This design was run with modified .lib files in place of the original ASAP7 PDK's. Gate delays, capacitances and power were changed (see the excerpt below), so these are not the results of the original ASAP7. The PDK's .lef, .gds and wire RC files are unchanged.

==> src/rtl/smc_cfg_pkg.sv <==
// ---------------------------------------------------------------------------------------------
// smc_cfg_pkg
//   Shared definitions for the SMC static config reader:
//     - state_e      : reader FSM encoding (IDLE=0, SEL_A=1, SEL_B=2, CHECK=3)
//     - field bounds : MSB/LSB of the mode / rsvd / timing / width fields inside the config word
//     - CntW         : width of the settle and retry counters
// ---------------------------------------------------------------------------------------------
package smc_cfg_pkg;

    typedef enum logic [1:0] {
        StIdle  = 2'd0,
        StSelA  = 2'd1,
        StSelB  = 2'd2,
        StCheck = 2'd3
    } state_e;

    localparam int unsigned CfgW = 32;
    localparam int unsigned CntW = 4;

    localparam int unsigned ModeMsb   = 31;
    localparam int unsigned ModeLsb   = 30;
    localparam int unsigned RsvdMsb   = 29;
    localparam int unsigned RsvdLsb   = 22;
    localparam int unsigned TimingMsb = 21;
    localparam int unsigned TimingLsb = 8;
    localparam int unsigned WidthMsb  = 7;
    localparam int unsigned WidthLsb  = 0;

    localparam int unsigned ModeW   = ModeMsb - ModeLsb + 1;
    localparam int unsigned RsvdW   = RsvdMsb - RsvdLsb + 1;
    localparam int unsigned TimingW = TimingMsb - TimingLsb + 1;
    localparam int unsigned WidthW  = WidthMsb - WidthLsb + 1;

    // Timing field holds seven 2-bit sub-fields, field0 in the lowest bits.
    localparam int unsigned TimingFieldW = 2;
    localparam int unsigned TimingFields = TimingW / TimingFieldW;

endpackage

==> src/rtl/smc_cfg_reader_decode.sv <==
// ---------------------------------------------------------------------------------------------
// smc_cfg_decode
//   Pure combinational slicing of the confirmed config word into its fields.
//   Ports:
//     cfg_word_i   in  32  confirmed config word
//     mode_o       out  2  cfg_word[31:30]
//     rsvd_o       out  8  cfg_word[29:22]
//     timing_o     out 14  cfg_word[21:8], seven 2-bit timing fields, field0 at [1:0]
//     width_o      out  8  cfg_word[7:0]
// ---------------------------------------------------------------------------------------------
module smc_cfg_decode
    import smc_cfg_pkg::*;
(
    input  logic [CfgW-1:0]    cfg_word_i,
    output logic [ModeW-1:0]   mode_o,
    output logic [RsvdW-1:0]   rsvd_o,
    output logic [TimingW-1:0] timing_o,
    output logic [WidthW-1:0]  width_o
);

    always_comb begin
        mode_o   = cfg_word_i[ModeMsb:ModeLsb];
        rsvd_o   = cfg_word_i[RsvdMsb:RsvdLsb];
        timing_o = cfg_word_i[TimingMsb:TimingLsb];
        width_o  = cfg_word_i[WidthMsb:WidthLsb];
    end

endmodule

==> src/rtl/smc_cfg_reader.sv <==
// ---------------------------------------------------------------------------------------------
// smc_cfg_reader
//   Read-side master for the SMC static config register. On a load request it raises cfg_sel,
//   lets the read data settle for SEL_CYCLES, takes two samples and accepts the word only when
//   both samples agree. Disagreeing pairs are retried up to MAX_RETRY times before cfg_err.
//   The confirmed word is held in cfg_word and sliced into fields for the SMC state machines.
//
//   Parameters:
//     SEL_CYCLES  settle cycles before each sample (1..15)
//     MAX_RETRY   mismatching sample pairs tolerated before error (1..15)
//
//   Ports:
//     hclk         in   1   system clock, rising edge
//     n_sys_reset  in   1   asynchronous active-low reset
//     start        in   1   load request pulse, ignored while busy
//     cfg_sel      out  1   register select to the config register
//     cfg_rdata    in  32   config register read data
//     busy         out  1   load in progress
//     cfg_valid    out  1   cfg_word holds a confirmed word
//     cfg_err      out  1   MAX_RETRY mismatches seen, sticky until next accepted start
//     cfg_word     out 32   last confirmed config word
//     cfg_mode     out  2   cfg_word[31:30]
//     cfg_rsvd     out  8   cfg_word[29:22]
//     cfg_timing   out 14   cfg_word[21:8]
//     cfg_width    out  8   cfg_word[7:0]
//
//   Build option:
//     SMC_CFG_AUTOLOAD_EN  when defined, one internal start is issued in the first cycle after
//                          reset release so cfg_valid comes up without an external start.
//
//   Timing: a start accepted at edge N is held for one cycle in load_q, the FSM enters SEL_A at
//   N+1 and cfg_valid rises at N+2*SEL_CYCLES+2 when both samples agree.
// ---------------------------------------------------------------------------------------------
module smc_cfg_reader
    import smc_cfg_pkg::*;
#(
    parameter int unsigned SEL_CYCLES = 2,
    parameter int unsigned MAX_RETRY  = 3
) (
    input  logic               hclk,
    input  logic               n_sys_reset,
    input  logic               start,
    output logic               cfg_sel,
    input  logic [CfgW-1:0]    cfg_rdata,
    output logic               busy,
    output logic               cfg_valid,
    output logic               cfg_err,
    output logic [CfgW-1:0]    cfg_word,
    output logic [ModeW-1:0]   cfg_mode,
    output logic [RsvdW-1:0]   cfg_rsvd,
    output logic [TimingW-1:0] cfg_timing,
    output logic [WidthW-1:0]  cfg_width
);

    localparam logic [CntW-1:0] LastSettle = CntW'(SEL_CYCLES - 1);
    localparam logic [CntW-1:0] RetryLimit = CntW'(MAX_RETRY);

    state_e            state_q;
    logic [CntW-1:0]   settle_q;
    logic [CntW-1:0]   retry_q;
    logic [CntW-1:0]   retry_inc;
    logic [CfgW-1:0]   sample_a_q;
    logic [CfgW-1:0]   sample_b_q;
    logic              load_q;
    logic              start_req;
    logic              accept;
    logic              settle_done;

    // -----------------------------------------------------------------------------------------
    // Load request source
    // -----------------------------------------------------------------------------------------
`ifdef SMC_CFG_AUTOLOAD_EN
    // boot_q stays low for exactly the first cycle after reset release, giving one internal
    // start pulse; it is set on the first edge and never cleared again until the next reset.
    logic boot_q;

    always_ff @(posedge hclk or negedge n_sys_reset) begin
        if (!n_sys_reset) begin
            boot_q <= 1'b0;
        end else begin
            boot_q <= 1'b1;
        end
    end

    assign start_req = start | ~boot_q;
`else
    assign start_req = start;
`endif

    // busy covers the whole load from acceptance to CHECK exit, so a start arriving in the
    // CHECK cycle itself is dropped rather than chaining a second load.
    assign accept      = start_req & ~busy & (state_q == StIdle);
    assign settle_done = (settle_q == LastSettle);
    assign retry_inc   = retry_q + CntW'(1);

    // -----------------------------------------------------------------------------------------
    // Reader FSM with registered outputs
    // -----------------------------------------------------------------------------------------
    always_ff @(posedge hclk or negedge n_sys_reset) begin
        if (!n_sys_reset) begin
            state_q    <= StIdle;
            settle_q   <= '0;
            retry_q    <= '0;
            sample_a_q <= '0;
            sample_b_q <= '0;
            load_q     <= 1'b0;
            cfg_sel    <= 1'b0;
            busy       <= 1'b0;
            cfg_valid  <= 1'b0;
            cfg_err    <= 1'b0;
            cfg_word   <= '0;
        end else begin
            unique case (state_q)
                StIdle: begin
                    if (load_q) begin
                        // Launch cycle: request was accepted on the previous edge.
                        load_q   <= 1'b0;
                        settle_q <= '0;
                        cfg_sel  <= 1'b1;
                        state_q  <= StSelA;
                    end else if (accept) begin
                        load_q    <= 1'b1;
                        busy      <= 1'b1;
                        cfg_valid <= 1'b0;
                        cfg_err   <= 1'b0;
                        retry_q   <= '0;
                    end
                end

                StSelA: begin
                    if (settle_done) begin
                        sample_a_q <= cfg_rdata;
                        settle_q   <= '0;
                        state_q    <= StSelB;
                    end else begin
                        settle_q <= settle_q + CntW'(1);
                    end
                end

                StSelB: begin
                    if (settle_done) begin
                        sample_b_q <= cfg_rdata;
                        settle_q   <= '0;
                        cfg_sel    <= 1'b0;
                        state_q    <= StCheck;
                    end else begin
                        settle_q <= settle_q + CntW'(1);
                    end
                end

                StCheck: begin
                    if (sample_a_q == sample_b_q) begin
                        cfg_word  <= sample_a_q;
                        cfg_valid <= 1'b1;
                        busy      <= 1'b0;
                        state_q   <= StIdle;
                    end else begin
                        retry_q <= retry_inc;
                        if (retry_inc == RetryLimit) begin
                            // Give up; the previously confirmed word stays in cfg_word.
                            cfg_err <= 1'b1;
                            busy    <= 1'b0;
                            state_q <= StIdle;
                        end else begin
                            cfg_sel <= 1'b1;
                            state_q <= StSelA;
                        end
                    end
                end

                default: begin
                    state_q <= StIdle;
                    cfg_sel <= 1'b0;
                    busy    <= 1'b0;
                    load_q  <= 1'b0;
                end
            endcase
        end
    end

    // -----------------------------------------------------------------------------------------
    // Field decode
    // -----------------------------------------------------------------------------------------
    smc_cfg_decode u_decode (
        .cfg_word_i (cfg_word),
        .mode_o     (cfg_mode),
        .rsvd_o     (cfg_rsvd),
        .timing_o   (cfg_timing),
        .width_o    (cfg_width)
    );

endmodule

==> config.mk <==
export PLATFORM = asap7
export DESIGN_NAME = smc_cfg_reader
export DESIGN_NICKNAME = d
export VERILOG_FILES = /design/src/rtl/smc_cfg_pkg.sv /design/src/rtl/smc_cfg_reader_decode.sv /design/src/rtl/smc_cfg_reader.sv
export SDC_FILE = /design/constraint.sdc
export NUM_CORES = 1
export LEC_CHECK = 0
export BC_NLDM_LIB_FILES = /design/modified/asap7sc7p5t_AO_RVT_FF_nldm_211120.lib /design/modified/asap7sc7p5t_INVBUF_RVT_FF_nldm_220122.lib /design/modified/asap7sc7p5t_OA_RVT_FF_nldm_211120.lib /design/modified/asap7sc7p5t_SIMPLE_RVT_FF_nldm_211120.lib /design/modified/asap7sc7p5t_SEQ_RVT_FF_nldm_220123.lib
export BUFFER_PORTS_ARGS = -buffer_cell BUFx2_ASAP7_75t_R
export CAP_MARGIN = 5
export CORE_ASPECT_RATIO = 1.5
export CORE_MARGIN = 3
export CORE_UTILIZATION = 25
export CORNER = BC
export DETAILED_ROUTE_END_ITERATION = 10
export SETUP_SLACK_MARGIN = 5.0
export SLEW_MARGIN = 40
export SYNTH_ARGS = -nofsm -noshare
export SYNTH_HDL_FRONTEND = slang
export SYNTH_SLANG_ARGS = --single-unit
==> constraint.sdc <==
# times in ps, capacitances in fF
create_clock -name hclk -period 490 [get_ports hclk]
set_clock_uncertainty 15 [all_clocks]
set_input_delay 98 -clock hclk [delete_from_list [all_inputs] [get_ports hclk]]
set_output_delay 98 -clock hclk [all_outputs]
set_load 5 [all_outputs]
==> asap7_excerpts/config.mk <==
# Some lines of asap7/config.mk
# The design's config.mk overrides what is set with ?=.
export DONT_USE_CELLS          = *x1p*_ASAP7* *xp*_ASAP7*
export DONT_USE_CELLS          += SDF* ICG*
export IO_PLACER_H             ?= M4
export IO_PLACER_V             ?= M5
export MIN_ROUTING_LAYER       ?= M2
export MIN_CLK_ROUTING_LAYER   ?= M4
export MAX_ROUTING_LAYER       ?= M7
==> asap7_excerpts/tech.lef <==
# Some lines of asap7/lef/asap7_tech_1x_201209.lef
LAYER M1
  TYPE ROUTING ;
  DIRECTION VERTICAL ;
  PITCH 0.036 ;
  WIDTH 0.018 ;
END M1
LAYER M2
  TYPE ROUTING ;
  DIRECTION HORIZONTAL ;
  WIDTH 0.018 ;
  PITCH 0.045 0.036 ;
END M2
LAYER M3
  TYPE ROUTING ;
  DIRECTION VERTICAL ;
  PITCH 0.036 ;
  WIDTH 0.018 ;
END M3
LAYER M4
  TYPE ROUTING ;
  DIRECTION HORIZONTAL ;
  PITCH 0.048 ;
  WIDTH 0.024 ;
END M4
LAYER M5
  TYPE ROUTING ;
  DIRECTION VERTICAL ;
  PITCH 0.048 ;
  WIDTH 0.024 ;
END M5
LAYER M6
  TYPE ROUTING ;
  DIRECTION HORIZONTAL ;
  PITCH 0.064 ;
  WIDTH 0.032 ;
END M6
LAYER M7
  TYPE ROUTING ;
  DIRECTION VERTICAL ;
  PITCH 0.064 ;
  WIDTH 0.032 ;
  TYPE ROUTING ;
  DIRECTION VERTICAL ;
END M7
# Some lines of asap7/lef/asap7sc7p5t_28_R_1x_220121a.lef
SITE asap7sc7p5t
  CLASS CORE ;
  SIZE 0.054 BY 0.270 ;
END asap7sc7p5t
==> asap7_excerpts/setRC.tcl <==
# Some lines of asap7/setRC.tcl
# Resistance in kohm and capacitance in fF, per um of wire. Final timing uses extracted values instead.
set_layer_rc -layer M2 -resistance 4.62311E-02 -capacitance 1.84542E-01
set_layer_rc -layer M3 -resistance 3.63251E-02 -capacitance 1.53955E-01
set_layer_rc -layer M4 -resistance 2.03083E-02 -capacitance 1.89434E-01
set_layer_rc -layer M5 -resistance 1.93005E-02 -capacitance 1.71593E-01
set_layer_rc -layer M6 -resistance 1.18619E-02 -capacitance 1.76146E-01
set_layer_rc -layer M7 -resistance 1.25311E-02 -capacitance 1.47030E-01
set_wire_rc -signal -resistance 3.23151E-02 -capacitance 1.73323E-01
set_wire_rc -clock -resistance 5.13971E-02 -capacitance 1.44549E-01
==> asap7_excerpts/modified/cells.lib <==
/* modified .lib: these are not the original PDK's values */
/* An excerpt, not the whole library; the values are the modified ones that the flow read. Cells:
   for some kinds of gate, the type with the most total area after synthesis of run 1. It also
   covers part of the worst setup path after layout of run 1. Some of that path's arcs have their
   delay table, with only the index points near the path's slews and loads. Where several tables fit
   an arc's edges, the slowest sets its delay; tables that set no delay on this path are left out.
   The other tables are samples, cut to their first index points. All files have the units and
   conditions of the first. Everything else is left out. */
/* /design/modified/asap7sc7p5t_AO_RVT_FF_nldm_211120.lib (modified) */
library (asap7sc7p5t_AO_RVT_FF_nldm_211120) {
  delay_model : table_lookup;
  capacitive_load_unit (1,ff);
  leakage_power_unit : "1pW";
  time_unit : "1ps";
  voltage_unit : "1V";
  input_threshold_pct_fall : 50;
  input_threshold_pct_rise : 50;
  nom_voltage : 0.77;
  output_threshold_pct_fall : 50;
  output_threshold_pct_rise : 50;
  slew_lower_threshold_pct_fall : 10;
  slew_lower_threshold_pct_rise : 10;
  slew_upper_threshold_pct_fall : 90;
  slew_upper_threshold_pct_rise : 90;
  lu_table_template (delay_template_7x7_x1) {
    variable_1 : input_net_transition;
    variable_2 : total_output_net_capacitance;
  }
  power_lut_template (power_template_7x7_x1) {
    variable_1 : input_transition_time;
    variable_2 : total_output_net_capacitance;
  }
  cell (AO21x1_ASAP7_75t_R) {
    area : 0.08748;
    leakage_power () {
      value : 86.936;
    }
    pin (Y) {
      direction : output;
      function : "(A1 * A2) + (B)";
      timing () {
        related_pin : "A1";
        timing_sense : positive_unate;
        timing_type : combinational;
        cell_rise (delay_template_7x7_x1) {
          index_1 ("5, 10, 20");
          index_2 ("0.72, 1.44, 2.88");
          values ( \
            "19.9349, 23.6125, 30.1996", \
            "21.3544, 25.0379, 31.6162", \
            "23.7045, 27.4554, 34.1038" \
          );
        }
      }
      internal_power () {
        related_pin : "B";
        when : "(!A1 * !A2)";
        rise_power (power_template_7x7_x1) {
          index_1 ("5, 10, 20");
          index_2 ("0.72, 1.44");
          values ( \
            "0.090931, 0.0952088", \
            "0.0865649, 0.0900849", \
            "0.0840084, 0.0871992" \
          );
        }
      }
    }
    pin (A1) {
      direction : input;
      capacitance : 0.601408;
      rise_capacitance : 0.601408;
      fall_capacitance : 0.593249;
    }
    pin (A2) {
      direction : input;
      capacitance : 0.615148;
      rise_capacitance : 0.615148;
      fall_capacitance : 0.614981;
    }
    pin (B) {
      direction : input;
      capacitance : 0.615429;
      rise_capacitance : 0.608013;
      fall_capacitance : 0.615429;
    }
  }
}
/* /design/modified/asap7sc7p5t_INVBUF_RVT_FF_nldm_220122.lib (modified) */
library (asap7sc7p5t_INVBUF_RVT_FF_nldm_211120) {
  lu_table_template (delay_template_7x7_x1) {
    variable_1 : input_net_transition;
    variable_2 : total_output_net_capacitance;
  }
  cell (BUFx2_ASAP7_75t_R) {
    area : 0.0729;
    leakage_power () {
      value : 128.728;
    }
    pin (Y) {
      direction : output;
      function : "A";
    }
    pin (A) {
      direction : input;
      capacitance : 0.669369;
      rise_capacitance : 0.669369;
      fall_capacitance : 0.668979;
    }
  }
  cell (BUFx6f_ASAP7_75t_R) {
    area : 0.1458;
    pin (Y) {
      direction : output;
      function : "A";
      timing () {
        related_pin : "A";
        timing_sense : positive_unate;
        timing_type : combinational;
        cell_fall (delay_template_7x7_x1) {
          index_1 ("80, 160, 320");
          index_2 ("11.52, 23.04, 46.08");
          values ( \
            "31.3436, 36.3684, 45.5167", \
            "40.2862, 45.5242, 54.7372", \
            "53.1827, 58.9253, 68.3734" \
          );
        }
      }
    }
    pin (A) {
      direction : input;
      capacitance : 1.54647;
      rise_capacitance : 1.54647;
      fall_capacitance : 1.54236;
    }
  }
  cell (INVx1_ASAP7_75t_R) {
    area : 0.04374;
    leakage_power () {
      value : 42.7272;
    }
    pin (Y) {
      direction : output;
      function : "!A";
      timing () {
        related_pin : "A";
        timing_sense : negative_unate;
        timing_type : combinational;
        cell_rise (delay_template_7x7_x1) {
          index_1 ("5, 10, 20");
          index_2 ("0.72, 1.44, 2.88");
          values ( \
            "8.95762, 12.3636, 19.0332", \
            "11.5067, 15.264, 21.9035", \
            "15.1142, 20.105, 27.9693" \
          );
        }
      }
    }
    pin (A) {
      direction : input;
      capacitance : 0.820459;
      rise_capacitance : 0.820414;
      fall_capacitance : 0.820459;
    }
  }
}
/* /design/modified/asap7sc7p5t_OA_RVT_FF_nldm_211120.lib (modified) */
library (asap7sc7p5t_OA_RVT_FF_nldm_211120) {
  lu_table_template (delay_template_7x7_x1) {
    variable_1 : input_net_transition;
    variable_2 : total_output_net_capacitance;
  }
  cell (OA21x2_ASAP7_75t_R) {
    area : 0.10206;
    leakage_power () {
      value : 112.473;
    }
    pin (Y) {
      direction : output;
      function : "(A1 * B) + (A2 * B)";
      timing () {
        related_pin : "B";
        timing_sense : positive_unate;
        timing_type : combinational;
        when : "(A1 * !A2)";
        cell_rise (delay_template_7x7_x1) {
          index_1 ("10, 20, 40");
          index_2 ("1.44, 2.88");
          values ( \
            "28.1075, 32.2883", \
            "31.0478, 35.2228", \
            "35.6093, 39.8932" \
          );
        }
      }
    }
    pin (A1) {
      direction : input;
      capacitance : 0.624541;
      rise_capacitance : 0.616221;
      fall_capacitance : 0.624541;
    }
    pin (A2) {
      direction : input;
      capacitance : 0.654975;
      rise_capacitance : 0.654975;
      fall_capacitance : 0.654905;
    }
    pin (B) {
      direction : input;
      capacitance : 0.642684;
      rise_capacitance : 0.642684;
      fall_capacitance : 0.635545;
    }
  }
}
/* /design/modified/asap7sc7p5t_SIMPLE_RVT_FF_nldm_211120.lib (modified) */
library (asap7sc7p5t_SIMPLE_RVT_FF_nldm_250407) {
  lu_table_template (delay_template_7x7) {
    variable_1 : input_net_transition;
    variable_2 : total_output_net_capacitance;
  }
  power_lut_template (power_template_7x7) {
    variable_1 : input_transition_time;
    variable_2 : total_output_net_capacitance;
  }
  cell (AND3x2_ASAP7_75t_R) {
    area : 0.10206;
    pin (Y) {
      direction : output;
      function : "(A * B * C)";
      timing () {
        related_pin : "A";
        timing_sense : positive_unate;
        timing_type : combinational;
        cell_fall (delay_template_7x7) {
          index_1 ("40, 80");
          index_2 ("11.52, 23.04, 46.08");
          values ( \
            "36.418, 50.9816, 79.9077", \
            "42.7793, 57.309, 86.3374" \
          );
        }
      }
    }
    pin (A) {
      direction : input;
      capacitance : 0.804575;
      rise_capacitance : 0.803516;
      fall_capacitance : 0.804575;
    }
    pin (B) {
      direction : input;
      capacitance : 0.753172;
      rise_capacitance : 0.753172;
      fall_capacitance : 0.739661;
    }
    pin (C) {
      direction : input;
      capacitance : 0.793987;
      rise_capacitance : 0.793987;
      fall_capacitance : 0.779421;
    }
  }
  cell (AND4x1_ASAP7_75t_R) {
    area : 0.10206;
    cell_leakage_power : 107.094;
    leakage_power () {
      value : 107.094;
    }
    pin (Y) {
      direction : output;
      function : "(A * B * C * D)";
    }
    pin (A) {
      direction : input;
      capacitance : 0.808836;
      rise_capacitance : 0.807357;
      fall_capacitance : 0.808836;
    }
    pin (B) {
      direction : input;
      capacitance : 0.755047;
      rise_capacitance : 0.755047;
      fall_capacitance : 0.742079;
    }
    pin (C) {
      direction : input;
      capacitance : 0.752897;
      rise_capacitance : 0.752897;
      fall_capacitance : 0.738777;
    }
    pin (D) {
      direction : input;
      capacitance : 0.774969;
      rise_capacitance : 0.774969;
      fall_capacitance : 0.759953;
    }
  }
  cell (NAND2x1_ASAP7_75t_R) {
    area : 0.08748;
    cell_leakage_power : 92.739;
    leakage_power () {
      value : 92.739;
    }
    pin (Y) {
      direction : output;
      function : "(!A) + (!B)";
      timing () {
        related_pin : "B";
        timing_sense : negative_unate;
        timing_type : combinational;
        cell_rise (delay_template_7x7) {
          index_1 ("20, 40");
          index_2 ("0.72, 1.44");
          values ( \
            "17.6813, 22.5984", \
            "23.4603, 29.9024" \
          );
        }
      }
    }
    pin (A) {
      direction : input;
      capacitance : 1.14372;
      rise_capacitance : 1.14372;
      fall_capacitance : 1.10803;
    }
    pin (B) {
      direction : input;
      capacitance : 1.14538;
      rise_capacitance : 1.14368;
      fall_capacitance : 1.14538;
    }
  }
  cell (NOR2x1_ASAP7_75t_R) {
    area : 0.08748;
    cell_leakage_power : 58.2586;
    leakage_power () {
      value : 58.2586;
    }
    pin (Y) {
      direction : output;
      function : "(!A * !B)";
      timing () {
        related_pin : "B";
        timing_sense : negative_unate;
        timing_type : combinational;
        cell_fall (delay_template_7x7) {
          index_1 ("80, 160");
          index_2 ("5.76, 11.52");
          values ( \
            "42.7587, 62.6266", \
            "55.6944, 82.0209" \
          );
        }
      }
      internal_power () {
        related_pin : "B";
        rise_power (power_template_7x7) {
          index_1 ("5, 10, 20");
          index_2 ("0.72, 1.44, 2.88");
          values ( \
            "0.553638, 0.566433, 0.576723", \
            "0.539413, 0.550023, 0.564006", \
            "0.536899, 0.542283, 0.5512" \
          );
        }
      }
    }
    pin (A) {
      direction : input;
      capacitance : 1.04586;
      rise_capacitance : 1.01064;
      fall_capacitance : 1.04586;
    }
    pin (B) {
      direction : input;
      capacitance : 1.06002;
      rise_capacitance : 1.06002;
      fall_capacitance : 1.05814;
    }
  }
  cell (OR3x1_ASAP7_75t_R) {
    area : 0.08748;
    cell_leakage_power : 78.6312;
    leakage_power () {
      value : 78.6312;
    }
    pin (Y) {
      direction : output;
      function : "(A) + (B) + (C)";
      timing () {
        related_pin : "A";
        timing_sense : positive_unate;
        timing_type : combinational;
        cell_rise (delay_template_7x7) {
          index_1 ("5, 10, 20");
          index_2 ("0.72, 1.44");
          values ( \
            "10.2851, 12.4281", \
            "11.734, 13.8797", \
            "13.713, 15.8896" \
          );
        }
      }
    }
    pin (A) {
      direction : input;
      capacitance : 0.738675;
      rise_capacitance : 0.738675;
      fall_capacitance : 0.737288;
    }
    pin (B) {
      direction : input;
      capacitance : 0.692901;
      rise_capacitance : 0.67965;
      fall_capacitance : 0.692901;
    }
    pin (C) {
      direction : input;
      capacitance : 0.730283;
      rise_capacitance : 0.715474;
      fall_capacitance : 0.730283;
    }
  }
  cell (TIEHIx1_ASAP7_75t_R) {
    area : 0.04374;
    cell_leakage_power : 1.11565;
    leakage_power () {
      value : 1.11565;
    }
    pin (H) {
      direction : output;
      function : "1";
    }
  }
  cell (XNOR2x1_ASAP7_75t_R) {
    area : 0.17496;
    cell_leakage_power : 221.199;
    leakage_power () {
      value : 221.199;
    }
    pin (Y) {
      direction : output;
      function : "(A * B) + (!A * !B)";
      timing () {
        related_pin : "A";
        timing_sense : non_unate;
        timing_type : combinational;
        cell_rise (delay_template_7x7) {
          index_1 ("5, 10");
          index_2 ("0.72, 1.44");
          values ( \
            "7.78407, 9.86399", \
            "9.43063, 11.4714" \
          );
        }
      }
    }
    pin (A) {
      direction : input;
      capacitance : 1.58035;
      rise_capacitance : 1.53839;
      fall_capacitance : 1.58035;
    }
    pin (B) {
      direction : input;
      capacitance : 1.59729;
      rise_capacitance : 1.58385;
      fall_capacitance : 1.59729;
    }
  }
}
/* /design/modified/asap7sc7p5t_SEQ_RVT_FF_nldm_220123.lib (modified) */
library (asap7sc7p5t_SEQ_RVT_FF_nldm_220123) {
  lu_table_template (delay_template_7x7) {
    variable_1 : input_net_transition;
    variable_2 : total_output_net_capacitance;
  }
  power_lut_template (passive_power_template_7x1) {
    variable_1 : input_transition_time;
  }
  cell (DFFASRHQNx1_ASAP7_75t_R) {
    area : 0.37908;
    leakage_power () {
      value : 192.578;
    }
    pin (QN) {
      direction : output;
      function : "IQN";
      timing () {
        related_pin : "CLK";
        timing_sense : non_unate;
        timing_type : rising_edge;
        cell_rise (delay_template_7x7) {
          index_1 ("10, 20");
          index_2 ("5.76, 11.52");
          values ( \
            "76.4875, 98.4325", \
            "80.0927, 102.029" \
          );
        }
      }
    }
    pin (CLK) {
      direction : input;
      capacitance : 0.669192;
      rise_capacitance : 0.669192;
      fall_capacitance : 0.668934;
      internal_power () {
        when : "(!D * !RESETN * !SETN * !QN)";
        rise_power (passive_power_template_7x1) {
          index_1 ("5, 10, 20");
          values ( \
            "0.29436, 0.290101, 0.285975" \
          );
        }
      }
    }
    pin (D) {
      direction : input;
      capacitance : 0.829161;
      rise_capacitance : 0.829161;
      fall_capacitance : 0.82528;
    }
    pin (RESETN) {
      direction : input;
      capacitance : 1.06787;
      rise_capacitance : 1.06787;
      fall_capacitance : 1.0644;
    }
    pin (SETN) {
      direction : input;
      capacitance : 1.54873;
      rise_capacitance : 1.54561;
      fall_capacitance : 1.54873;
    }
    ff (IQN,IQNN) {
      clear : "!SETN";
      clocked_on : "CLK";
      next_state : "!D";
      preset : "!RESETN";
    }
  }
}
(results with the modified .lib)
---- The excerpt's cells in the synthesized netlist of run 1 ----
instances and area
  cell type                      count  area (um2)
  DFFASRHQNx1                    111    42.078
  AO21x1                         71     6.211
  NOR2x1                         70     6.124
  OA21x2                         37     3.776
  XNOR2x1                        20     3.499
  BUFx2                          44     3.208
  NAND2x1                        35     3.062
  INVx1                          48     2.100
  AND4x1                         12     1.225
  OR3x1                          3      0.262
  BUFx6f                         1      0.146
  AND3x2                         1      0.102
  TIEHIx1                        1      0.044
  types not in the excerpt (18)  50     6.401
  all cells                      504    78.236

---- Worst setup path after layout of run 1, arc by arc ----
Loads are pin plus wire capacitance. Wire resistance can move a delay away from a plain table lookup.
start of the path
  kind .................................... register to register
  launch clock arrival .................... 43.2 ps
arc by arc
  cell type    arc      edge in and out  input wire delay (ps)  input slew (ps)  load capacitance (fF)  arc delay (ps)  output arrival (ps)
  DFFASRHQNx1  CLK->QN  rise->rise       0.0                    16.5             10.01                  94.7            137.9
  NOR2x1       B->Y     rise->fall       0.8                    93.9             8.70                   55.3            194.0
  AND3x2       A->Y     fall->fall       0.7                    75.0             43.97                  76.4            271.1
  BUFx6f       A->Y     fall->fall       14.6                   140.2            25.55                  42.2            327.9
  NAND2x1      B->Y     fall->rise       5.9                    34.4             0.93                   23.6            357.4
  OA21x2       B->Y     rise->rise       0.1                    33.0             0.90                   32.4            389.9
end of the path
  arrival ................................. 390.0 ps
  data required time ...................... 501.3 ps
  setup slack ............................. 111.3 ps

(results with the modified .lib)
==> impl_metrics.json, run 1 <==
{
  "status": "finished clean",
  "drtPass1Iterations": 4,
  "antenna_left": 0,
  "dieWidth_um": 20.4,
  "antenna_cells": 0,
  "ys_async_sr_fraction": 1.00,
  "netlist_area_sq_um": 78.2,
  "seq_area_frac_synth": 0.538,
  "grt_pass1_wl_um": 2660,
  "yosys.area_share.simple": 0.154,
  "hp-class": "in2async",
  "r2r_setup_slack_ps": 111,
  "synth.top_cells.by_area": "DFFASRHQNx1 54%, AO21x1 7.9%, NOR2x1 7.8%, OA21x2 4.8%, XNOR2x1 4.5%",
  "drt_wl_total_um": 1760,
  "clock-sinks": 111,
  "vias_per_cell": 5.71,
  "cts_tree": "built",
  "maxSlewViolCount": 0,
  "grt_start_max_net_pins": 92,
  "synth_top_flop_cell": "DFFASRHQNx1",
  "cts_root_buf": "BUFx8",
  "synth_comb_area_leader": "simple AND/OR/NAND/NOR gates",
  "crit_family": "simple AND/OR/NAND/NOR gates",
  "startpoint_type": "register",
  "clockBufferDepth": 2,
  "hold_viol": 0,
  "final_util": 0.305,
  "drt-initial-drc-count": 100,
  "rsz0062_at_grt": "false",
  "critPathRequiredTime_ps": 501,
  "synth.most_common_cell": "DFFASRHQNx1",
  "worst_pin_slew_ps": 165,
  "ys_types": 31,
  "cts_buffers": 9,
  "nFillCells": 1438,
  "cts_max_level": 3,
  "initial_core_util": 0.254,
  "portBuffers": 102,
  "crit_type": "reg2reg",
  "crit_fanout": 41,
  "finalSetupTns_ps": 0,
  "critPathCaptureType": "register",
  "place_congestion": 0.512,
  "clkLatencyLatePin_ps": 45,
  "dp_hpwl_um": 1370,
  "num_rows": 79,
  "cpPeakStageDelay_ps": 95,
  "die-area_sq_um": 566,
  "final_nets": 712,
  "via_count": 4791,
  "place_ws_ps": 124,
  "cts_resized": 0,
  "path_cells": "NOR2x1, AND3x2, BUFx6f, NAND2x1, OA21x2",
  "min_period_ps": 379,
  "synth_compound_area_frac": 0.150,
  "route.detailed.drc": 0,
  "critPathBufInv": 1,
  "grt_usage": 0.0380,
  "leakagePower_nw": 55.9,
  "maxSlewHeadroom": 0.483,
  "syn_to_final_growth_pct": 20.1,
  "grt_overflow": 0,
  "critPathArrivalTime_ps": 390,
  "peakVddDrop_uv": 3130,
  "critical-path-slowest-cell": "DFFASRHQNx1",
  "cap_violations": 0,
  "synthAdderAreaFrac": 0,
  "yosysTopAreaCell": "DFFASRHQNx1",
  "ys_ff_latch": 111,
  "netlist_top_cells_count": "111 x DFFASRHQNx1, 71 x AO21x1, 70 x NOR2x1, 48 x INVx1, 44 x BUFx2",
  "fmax_ghz": 2.64,
  "setup_viol": 0,
  "grt_use_m4": 0.0221,
  "dieHeight_um": 27.7,
  "synth_top_area_frac": 0.538,
  "io_pins": 103,
  "grt_busiest_layer": "M2",
  "grt_pass1_vias": 4528,
  "core_sq_um": 308,
  "p_per_area_nw_per_um2": 13800,
  "wire_per_inst_um": 2.10,
  "drive_above_1_share": 0.272,
  "clkTransAtPathRegs_ps": 17,
  "grt.m3_usage": 0.0658,
  "synth.avg_cell_area_sq_um": 0.155,
  "cts_hold_buf": 0,
  "synthXorXnorAreaFrac": 0.0734,
  "yosysWarnings": 1,
  "syn_inst": 504,
  "period_share": 0.773,
  "use_m2": 0.0775,
  "worst_slack_ps": 111,
  "cts_setup_buffers": 0
}
==> layout by cell type, fill, tap and decap left out, types with 2 or more instances in the layout <==
| cell | instances |
|---|---|
| BUFx4f | 2 |
| XNOR2x2 | 13 |
| AND3x1 | 3 |
| BUFx6f | 4 |
| AO21x1 | 71 |
| NOR2x1 | 70 |
| AND4x2 | 2 |
| NAND2x1 | 35 |
| INVx1 | 48 |
| OR3x1 | 3 |
| AND3x2 | 3 |
| XNOR2x1 | 20 |
| OA21x2 | 37 |
| AND4x1 | 12 |
| INVx3 | 2 |
| TIEHIx1 | 111 |
| AO221x2 | 2 |
| BUFx2 | 101 |
| DFFASRHQNx1 | 111 |
| AO32x1 | 2 |
| AOI21x1 | 5 |
| AND2x2 | 3 |
| BUFx8 | 9 |
==> layout make-up <==
class                      instances  area, sq um  share of cell area
timing repair buffer             107         8.35              0.0889
clock buffer                      11         1.81              0.0192
inverter                          48         2.10              0.0224
multi-input combinational        289         29.6               0.315
tie                              111         4.86              0.0517
sequential                       111         42.1               0.448
clock inverter                     4        0.569             0.00605
tap                              158         4.61              0.0491
==> per-layer routing <==
metal,wire length [um],vias to the layer above
M3,760,241
M6,0,0
M4,212,66
M1,-,1789
M7,0,-
M2,635,2695
M5,150,0
==> final timing paths <==
path,start,end,cells after the start
worst min-delay path,n_sys_reset,cfg_word[12],1
worst max-delay path,state_q[0],cfg_word[28],5
worst max register to register,state_q[0],cfg_word[28],5
max in group asynchronous,n_sys_reset,load_q,3
worst min register to register,load_q,load_q,1
min in group hclk,load_q,load_q,1
==> state kept, by name (all words and copies together), names as in the netlist <==
| signal | flops |
|---|---|
| cfg_word | 32 |
| sample_a_q | 32 |
| sample_b_q | 32 |
| retry_q | 4 |
| settle_q | 4 |
| state_q | 2 |
| busy | 1 |
| cfg_err | 1 |
| cfg_sel | 1 |
| cfg_valid | 1 |
| load_q | 1 |
==> logic make-up after synthesis <==
kind of cell	Yosys count
XOR/XNOR	34
AND/OR/NAND/NOR	134
other	1
flip-flops	111
AO/OA/AOI/OAI	121
buffers and inverters	103
==> power by group <==
group	internal [mW]	total, mW	leakage [nW]	switching [mW]
combinational	0.249	0.502	40.8	0.253
clock	0.0907	0.235	2.64	0.145
sequential	0.409	0.559	12.4	0.150
==> per-stage QoR <==
step | hold slack, ps | cells | total power, mW | instance area (sq um)
floorplan | 49.4 | 614 | 0.993 | 83.0
detailed placement | 54.5 | 823 | 1.07 | 91.2
global route | 31.2 | 839 | 1.35 | 93.9
global placement | 53.2 | 823 | 1.07 | 91.2
finish | 33.8 | 839 | 1.30 | 93.9
CTS | 34.1 | 838 | 1.31 | 93.6
Power figures use the tool's default switching activity.
==> run 2, diff against run 1 <==
- clock period: 490 -> 315 ps (I/O delays scaled with it)
(results with the modified .lib)
==> run 2 against run 1 <==
Sequential share of layout area down 0.83 points. Sequential cell count unchanged. Sequential power up 51%. Core utilization up 0.58 points. Register-to-register slack worse by 100 ps. Highest routed layer unchanged.
==> impl_metrics.json, run 2 (synthesis gave the netlist of run 1 again) <==
{
  "status": "finished clean",
  "portBuffers": 102,
  "clock-sinks": 111,
  "drive_above_1_share": 0.293,
  "drt-initial-drc-count": 134,
  "clockBufferDepth": 2,
  "maxSlewViolCount": 0,
  "finalSetupTns_ps": 0,
  "startpoint_type": "register",
  "critPathRequiredTime_ps": 326,
  "via_count": 4904,
  "p_per_area_nw_per_um2": 21700,
  "cts_tree": "built",
  "clkLatencyLatePin_ps": 46,
  "drtPass1Iterations": 4,
  "hold_viol": 0,
  "final_nets": 733,
  "dieHeight_um": 27.7,
  "cts_buffers": 9,
  "peakVddDrop_uv": 5150,
  "nFillCells": 1459,
  "fmax_ghz": 3.29,
  "place_congestion": 0.523,
  "leakagePower_nw": 58.9,
  "worst_pin_slew_ps": 92.6,
  "cpPeakStageDelay_ps": 72,
  "cap_violations": 0,
  "min_period_ps": 304,
  "final_util": 0.311,
  "grt_pass1_vias": 4451,
  "maxSlewHeadroom": 0.711,
  "grt_start_max_net_pins": 81,
  "ff_latch_area_sq_um": 42.1,
  "rsz0062_at_grt": "true",
  "cts_resized": 0,
  "die-area_sq_um": 566,
  "cts_max_level": 3,
  "period_share": 0.964,
  "crit_fanout": 26,
  "dp_hpwl_um": 1440,
  "dieWidth_um": 20.4,
  "antenna_left": 0,
  "syn_to_final_growth_pct": 22.3,
  "wire_per_inst_um": 2.13,
  "clkTransAtPathRegs_ps": 18,
  "drt_wl_total_um": 1830,
  "critical-path-slowest-cell": "DFFASRHQNx1",
  "instances_no_fill": 860,
  "io_pins": 103,
  "most-common-layout-cells": "111 x DFFASRHQNx1, 111 x TIEHIx1, 102 x BUFx2",
  "place_ws_ps": 15.2,
  "multi_input_area_sq_um": 29.6,
  "grt_pass1_wl_um": 2710,
  "initial_core_util": 0.254,
  "finalPower_mw": 2.07,
  "vias_per_cell": 5.70,
  "core_sq_um": 308,
  "antenna_cells": 0,
  "grt_usage": 0.0388,
  "critPathArrivalTime_ps": 315,
  "cts_root_buf": "BUFx8",
  "dp.cells": 839,
  "crit_type": "reg2reg",
  "num_rows": 79,
  "setup_viol": 0,
  "path_cells": "XNOR2x1, AND4x1, AND4x2, AND3x2, BUFx3, OA21x2",
  "worst_slack_ps": 11.4,
  "grt_overflow": 0,
  "route.detailed.drc": 0,
  "hp-class": "in2async",
  "top_regs": "cfg_word x32, sample_a_q x32, sample_b_q x32",
  "critPathCaptureType": "register"
}
-- run 2: power breakdown --
group	leakage [nW]	switching (mW)	total, mW	internal [mW]
clock	2.61	0.228	0.366	0.138
sequential	12.4	0.210	0.845	0.635
combinational	43.9	0.431	0.861	0.430
total	58.9	0.869	2.07	1.20
-- run 2: path summary, 6_finish.rpt --
path                                     from  cells past startpoint  slack [ps]             end
worst max-delay path            sample_a_q[7]                      6          11    cfg_word[30]
worst max register to register  sample_a_q[7]                      6          11    cfg_word[30]
worst min register to register         load_q                      1          53          load_q
min in group hclk               cfg_rdata[19]                      2          19  sample_b_q[19]
max in group asynchronous         n_sys_reset                      3         208     settle_q[2]
worst min-delay path              n_sys_reset                      2           5    cfg_word[14]
-- run 2: timing repair --
action                                  CTS  global route
endpoints found under the hold margin     0             0
endpoints found under the setup margin    0             4
setup buffers                             0             5
hold buffers                              0             0
-- run 2: area by class of cell --
cell class                 instances  share of cell area
inverter                          48              0.0219
tie                              111              0.0507
sequential                       111               0.440
clock inverter                     4             0.00396
timing repair buffer             128               0.108
tap                              158              0.0481
clock buffer                      11              0.0184
multi-input combinational        289               0.309
-- run 2: metal layers --
metal  global-route usage  wire, um  vias up
M1                      -         -     1834
M2                 0.0760       630     2751
M3                 0.0682       793      242
M4                 0.0259       245       77
M5                 0.0230       161        0
M6                      0         0        0
M7                      0         0        -
-- run 2: worst max-delay path, delay by kind of cell (launching register included) --
family	cells	cell delay [ps]
xor gates and xnor gates	1	22
DFF	1	72
AOI/OAI and AO/OA	1	40
and+or+nand+nor	3	94
buffers and inverters	1	35
-- run 2: through the flow --
stage | area (sq um) | hold slack, ps
after floorplan | 83.0 | 25.5
after global placement | 92.8 | 52.0
after detailed placement | 92.8 | 52.2
after CTS | 94.9 | 17.0
after global routing | 95.7 | 4.13
final | 95.7 | 4.86
==> run 3, diff against run 2 <==
- PLACE_DENSITY: default -> 0.54
(results with the modified .lib)
==> run 3 against run 2 <==
Total power rose by 3.3%. Die area unchanged. Routed wire length grew 1.6%. Sequential share of layout area is 0.73 points lower. Global-route usage barely moved. Fmax down 2.7%. Cell count increased by 2.4%. First-iteration DRC count increased by 51%. Hold slack better by 5.4 ps. Sequential cell count unchanged. Largest cell class unchanged.
==> impl_metrics.json, run 3 (synthesis gave the netlist of run 1 again) <==
{
  "status": "finished clean",
  "peakVddDrop_uv": 5130,
  "hold_viol": 0,
  "finalSetupTns_ps": 0,
  "drive_above_1_share": 0.318,
  "syn_to_final_growth_pct": 24.4,
  "dieWidth_um": 20.4,
  "place_congestion": 0.529,
  "grt_overflow": 0,
  "critPathArrivalTime_ps": 324,
  "grt_pass1_wl_um": 2730,
  "leakagePower_nw": 60.7,
  "maxSlewHeadroom": 0.684,
  "period_share": 0.991,
  "most-common-layout-cells": "111 x DFFASRHQNx1, 111 x TIEHIx1, 103 x BUFx2",
  "startpoint_type": "register",
  "grt_pass1_vias": 4518,
  "final_nets": 753,
  "dieHeight_um": 27.7,
  "wl_m2_um": 674,
  "reg2reg_from": "sample_a_q[20]",
  "drt-initial-drc-count": 203,
  "wire_per_inst_um": 2.11,
  "cts_tree": "built",
  "clkPwrFrac": 0.172,
  "clkTransAtPathRegs_ps": 25,
  "clock-sinks": 111,
  "crit_type": "reg2reg",
  "initial_core_util": 0.254,
  "critPathRequiredTime_ps": 327,
  "m3RoutedLength_um": 856,
  "vias_per_cell": 5.62,
  "via_count": 4947,
  "power.switching_mw": 0.888,
  "top_regs": "cfg_word x32, sample_a_q x32, sample_b_q x32",
  "io_pins": 103,
  "portBuffers": 102,
  "critical-path-slowest-cell": "DFFASRHQNx1",
  "cap_violations": 0,
  "r2r_setup_slack_ps": 3,
  "wl_m4_um": 191,
  "critPathCaptureType": "register",
  "maxSlewViolCount": 0,
  "route.detailed.drc": 0,
  "cts_root_buf": "BUFx8",
  "p_int_mw": 1.25,
  "min_period_ps": 312,
  "power_frac_comb": 0.435,
  "crit_family": "simple AND/OR/NAND/NOR gates",
  "clockBufferDepth": 2,
  "antenna_left": 0,
  "reg2reg_depth": 6,
  "r2r_end": "cfg_word[13]",
  "p_seq_frac": 0.393,
  "crit_fanout": 42,
  "top_layer_used": "M5",
  "hp-class": "in2async",
  "cts_max_level": 3,
  "drtPass1Iterations": 4,
  "cpPeakStageDelay_ps": 73,
  "fmax_ghz": 3.20,
  "core_sq_um": 308,
  "critPathBufInv": 1,
  "grt_usage": 0.0390,
  "worst_pin_slew_ps": 101,
  "num_rows": 79,
  "dp_hpwl_um": 1460,
  "cts_buffers": 9,
  "path_cells": "XNOR2x1, AND4x1, AND4x2, AND3x2, BUFx6f, OA21x2",
  "drt_wl_total_um": 1860,
  "grt_start_max_net_pins": 43,
  "clkLatencyLatePin_ps": 46,
  "final_util": 0.316,
  "setup_viol": 0,
  "die-area_sq_um": 566,
  "p_sw_frac": 0.415,
  "p_per_area_nw_per_um2": 22000,
  "rsz0062_at_grt": "false",
  "antenna_cells": 0
}
==> run 3: power groups by stage <==
stage	Combinational [mW]	Clock, mW	Sequential [mW]
after global placement	0.801	0	0.875
after global routing	0.979	0.390	0.856
after detailed placement	0.804	0	0.877
after CTS	0.808	0.375	0.866
final	0.930	0.368	0.842
after floorplan	0.696	0	0.848
==> run 3: how the worst max path moves through the flow <==
stage	start	endpoint	slack [ps]	depth (start not counted)
2_1_floorplan	sample_a_q[25]	retry_q[1]	36	6
3_3_place_gp	sample_a_q[23]	cfg_word[30]	15	6
3_5_place_dp	sample_a_q[23]	cfg_word[30]	14	6
4_1_cts	sample_a_q[23]	cfg_word[30]	11	6
5_1_grt	sample_a_q[25]	cfg_word[13]	0.9	6
6_report	sample_a_q[20]	cfg_word[13]	3	6
==> run 3: cell type report <==
type	instances	area, sq um
flip-flops and latches	111	42.1
clock buffers	11	1.76
repair buffers	148	11.8
tie cells	111	4.86
multi-input cells	289	29.7
fillers	1487	210
clock inverters	5	0.423
inverters	48	2.11
well taps	158	4.61
==> run 3: worst reg2reg max path, stage delays in order, from the launching register on <==
cell	delay (ps)
DFFASRHQNx1	73
XNOR2x1	25
AND4x1	26
AND4x2	34
AND3x2	27
BUFx6f	26
OA21x2	66
==> run 3: stage by stage <==
step                power, mW  std cells  setup slack, ps  instance area, sq um  hold slack, ps
global placement         1.68        834             14.7                  92.3            50.1
finish                   2.14        881             2.89                  97.3            10.3
CTS                      2.05        850             11.0                  94.5          0.0962
floorplan                1.54        614             35.9                  83.0            25.5
detailed placement       1.68        834             14.0                  92.3            49.7
global route             2.23        881            0.871                  97.3            10.8
==> run 3: timing repair <==
item                       in CTS  in global routing
hold endpoints to repair        0                  5
setup endpoints to repair       0                 16
hold buffers                    0                  1
setup buffers                   0                 30
resized for setup               0                  3
==> run 3: per-layer routing <==
metal | vias to the layer above | global-route usage
M7 | - | 0
M6 | 0 | 0
M5 | 0 | 0.0218
M4 | 83 | 0.0186
M3 | 238 | 0.0737
M2 | 2756 | 0.0782
M1 | 1870 | -
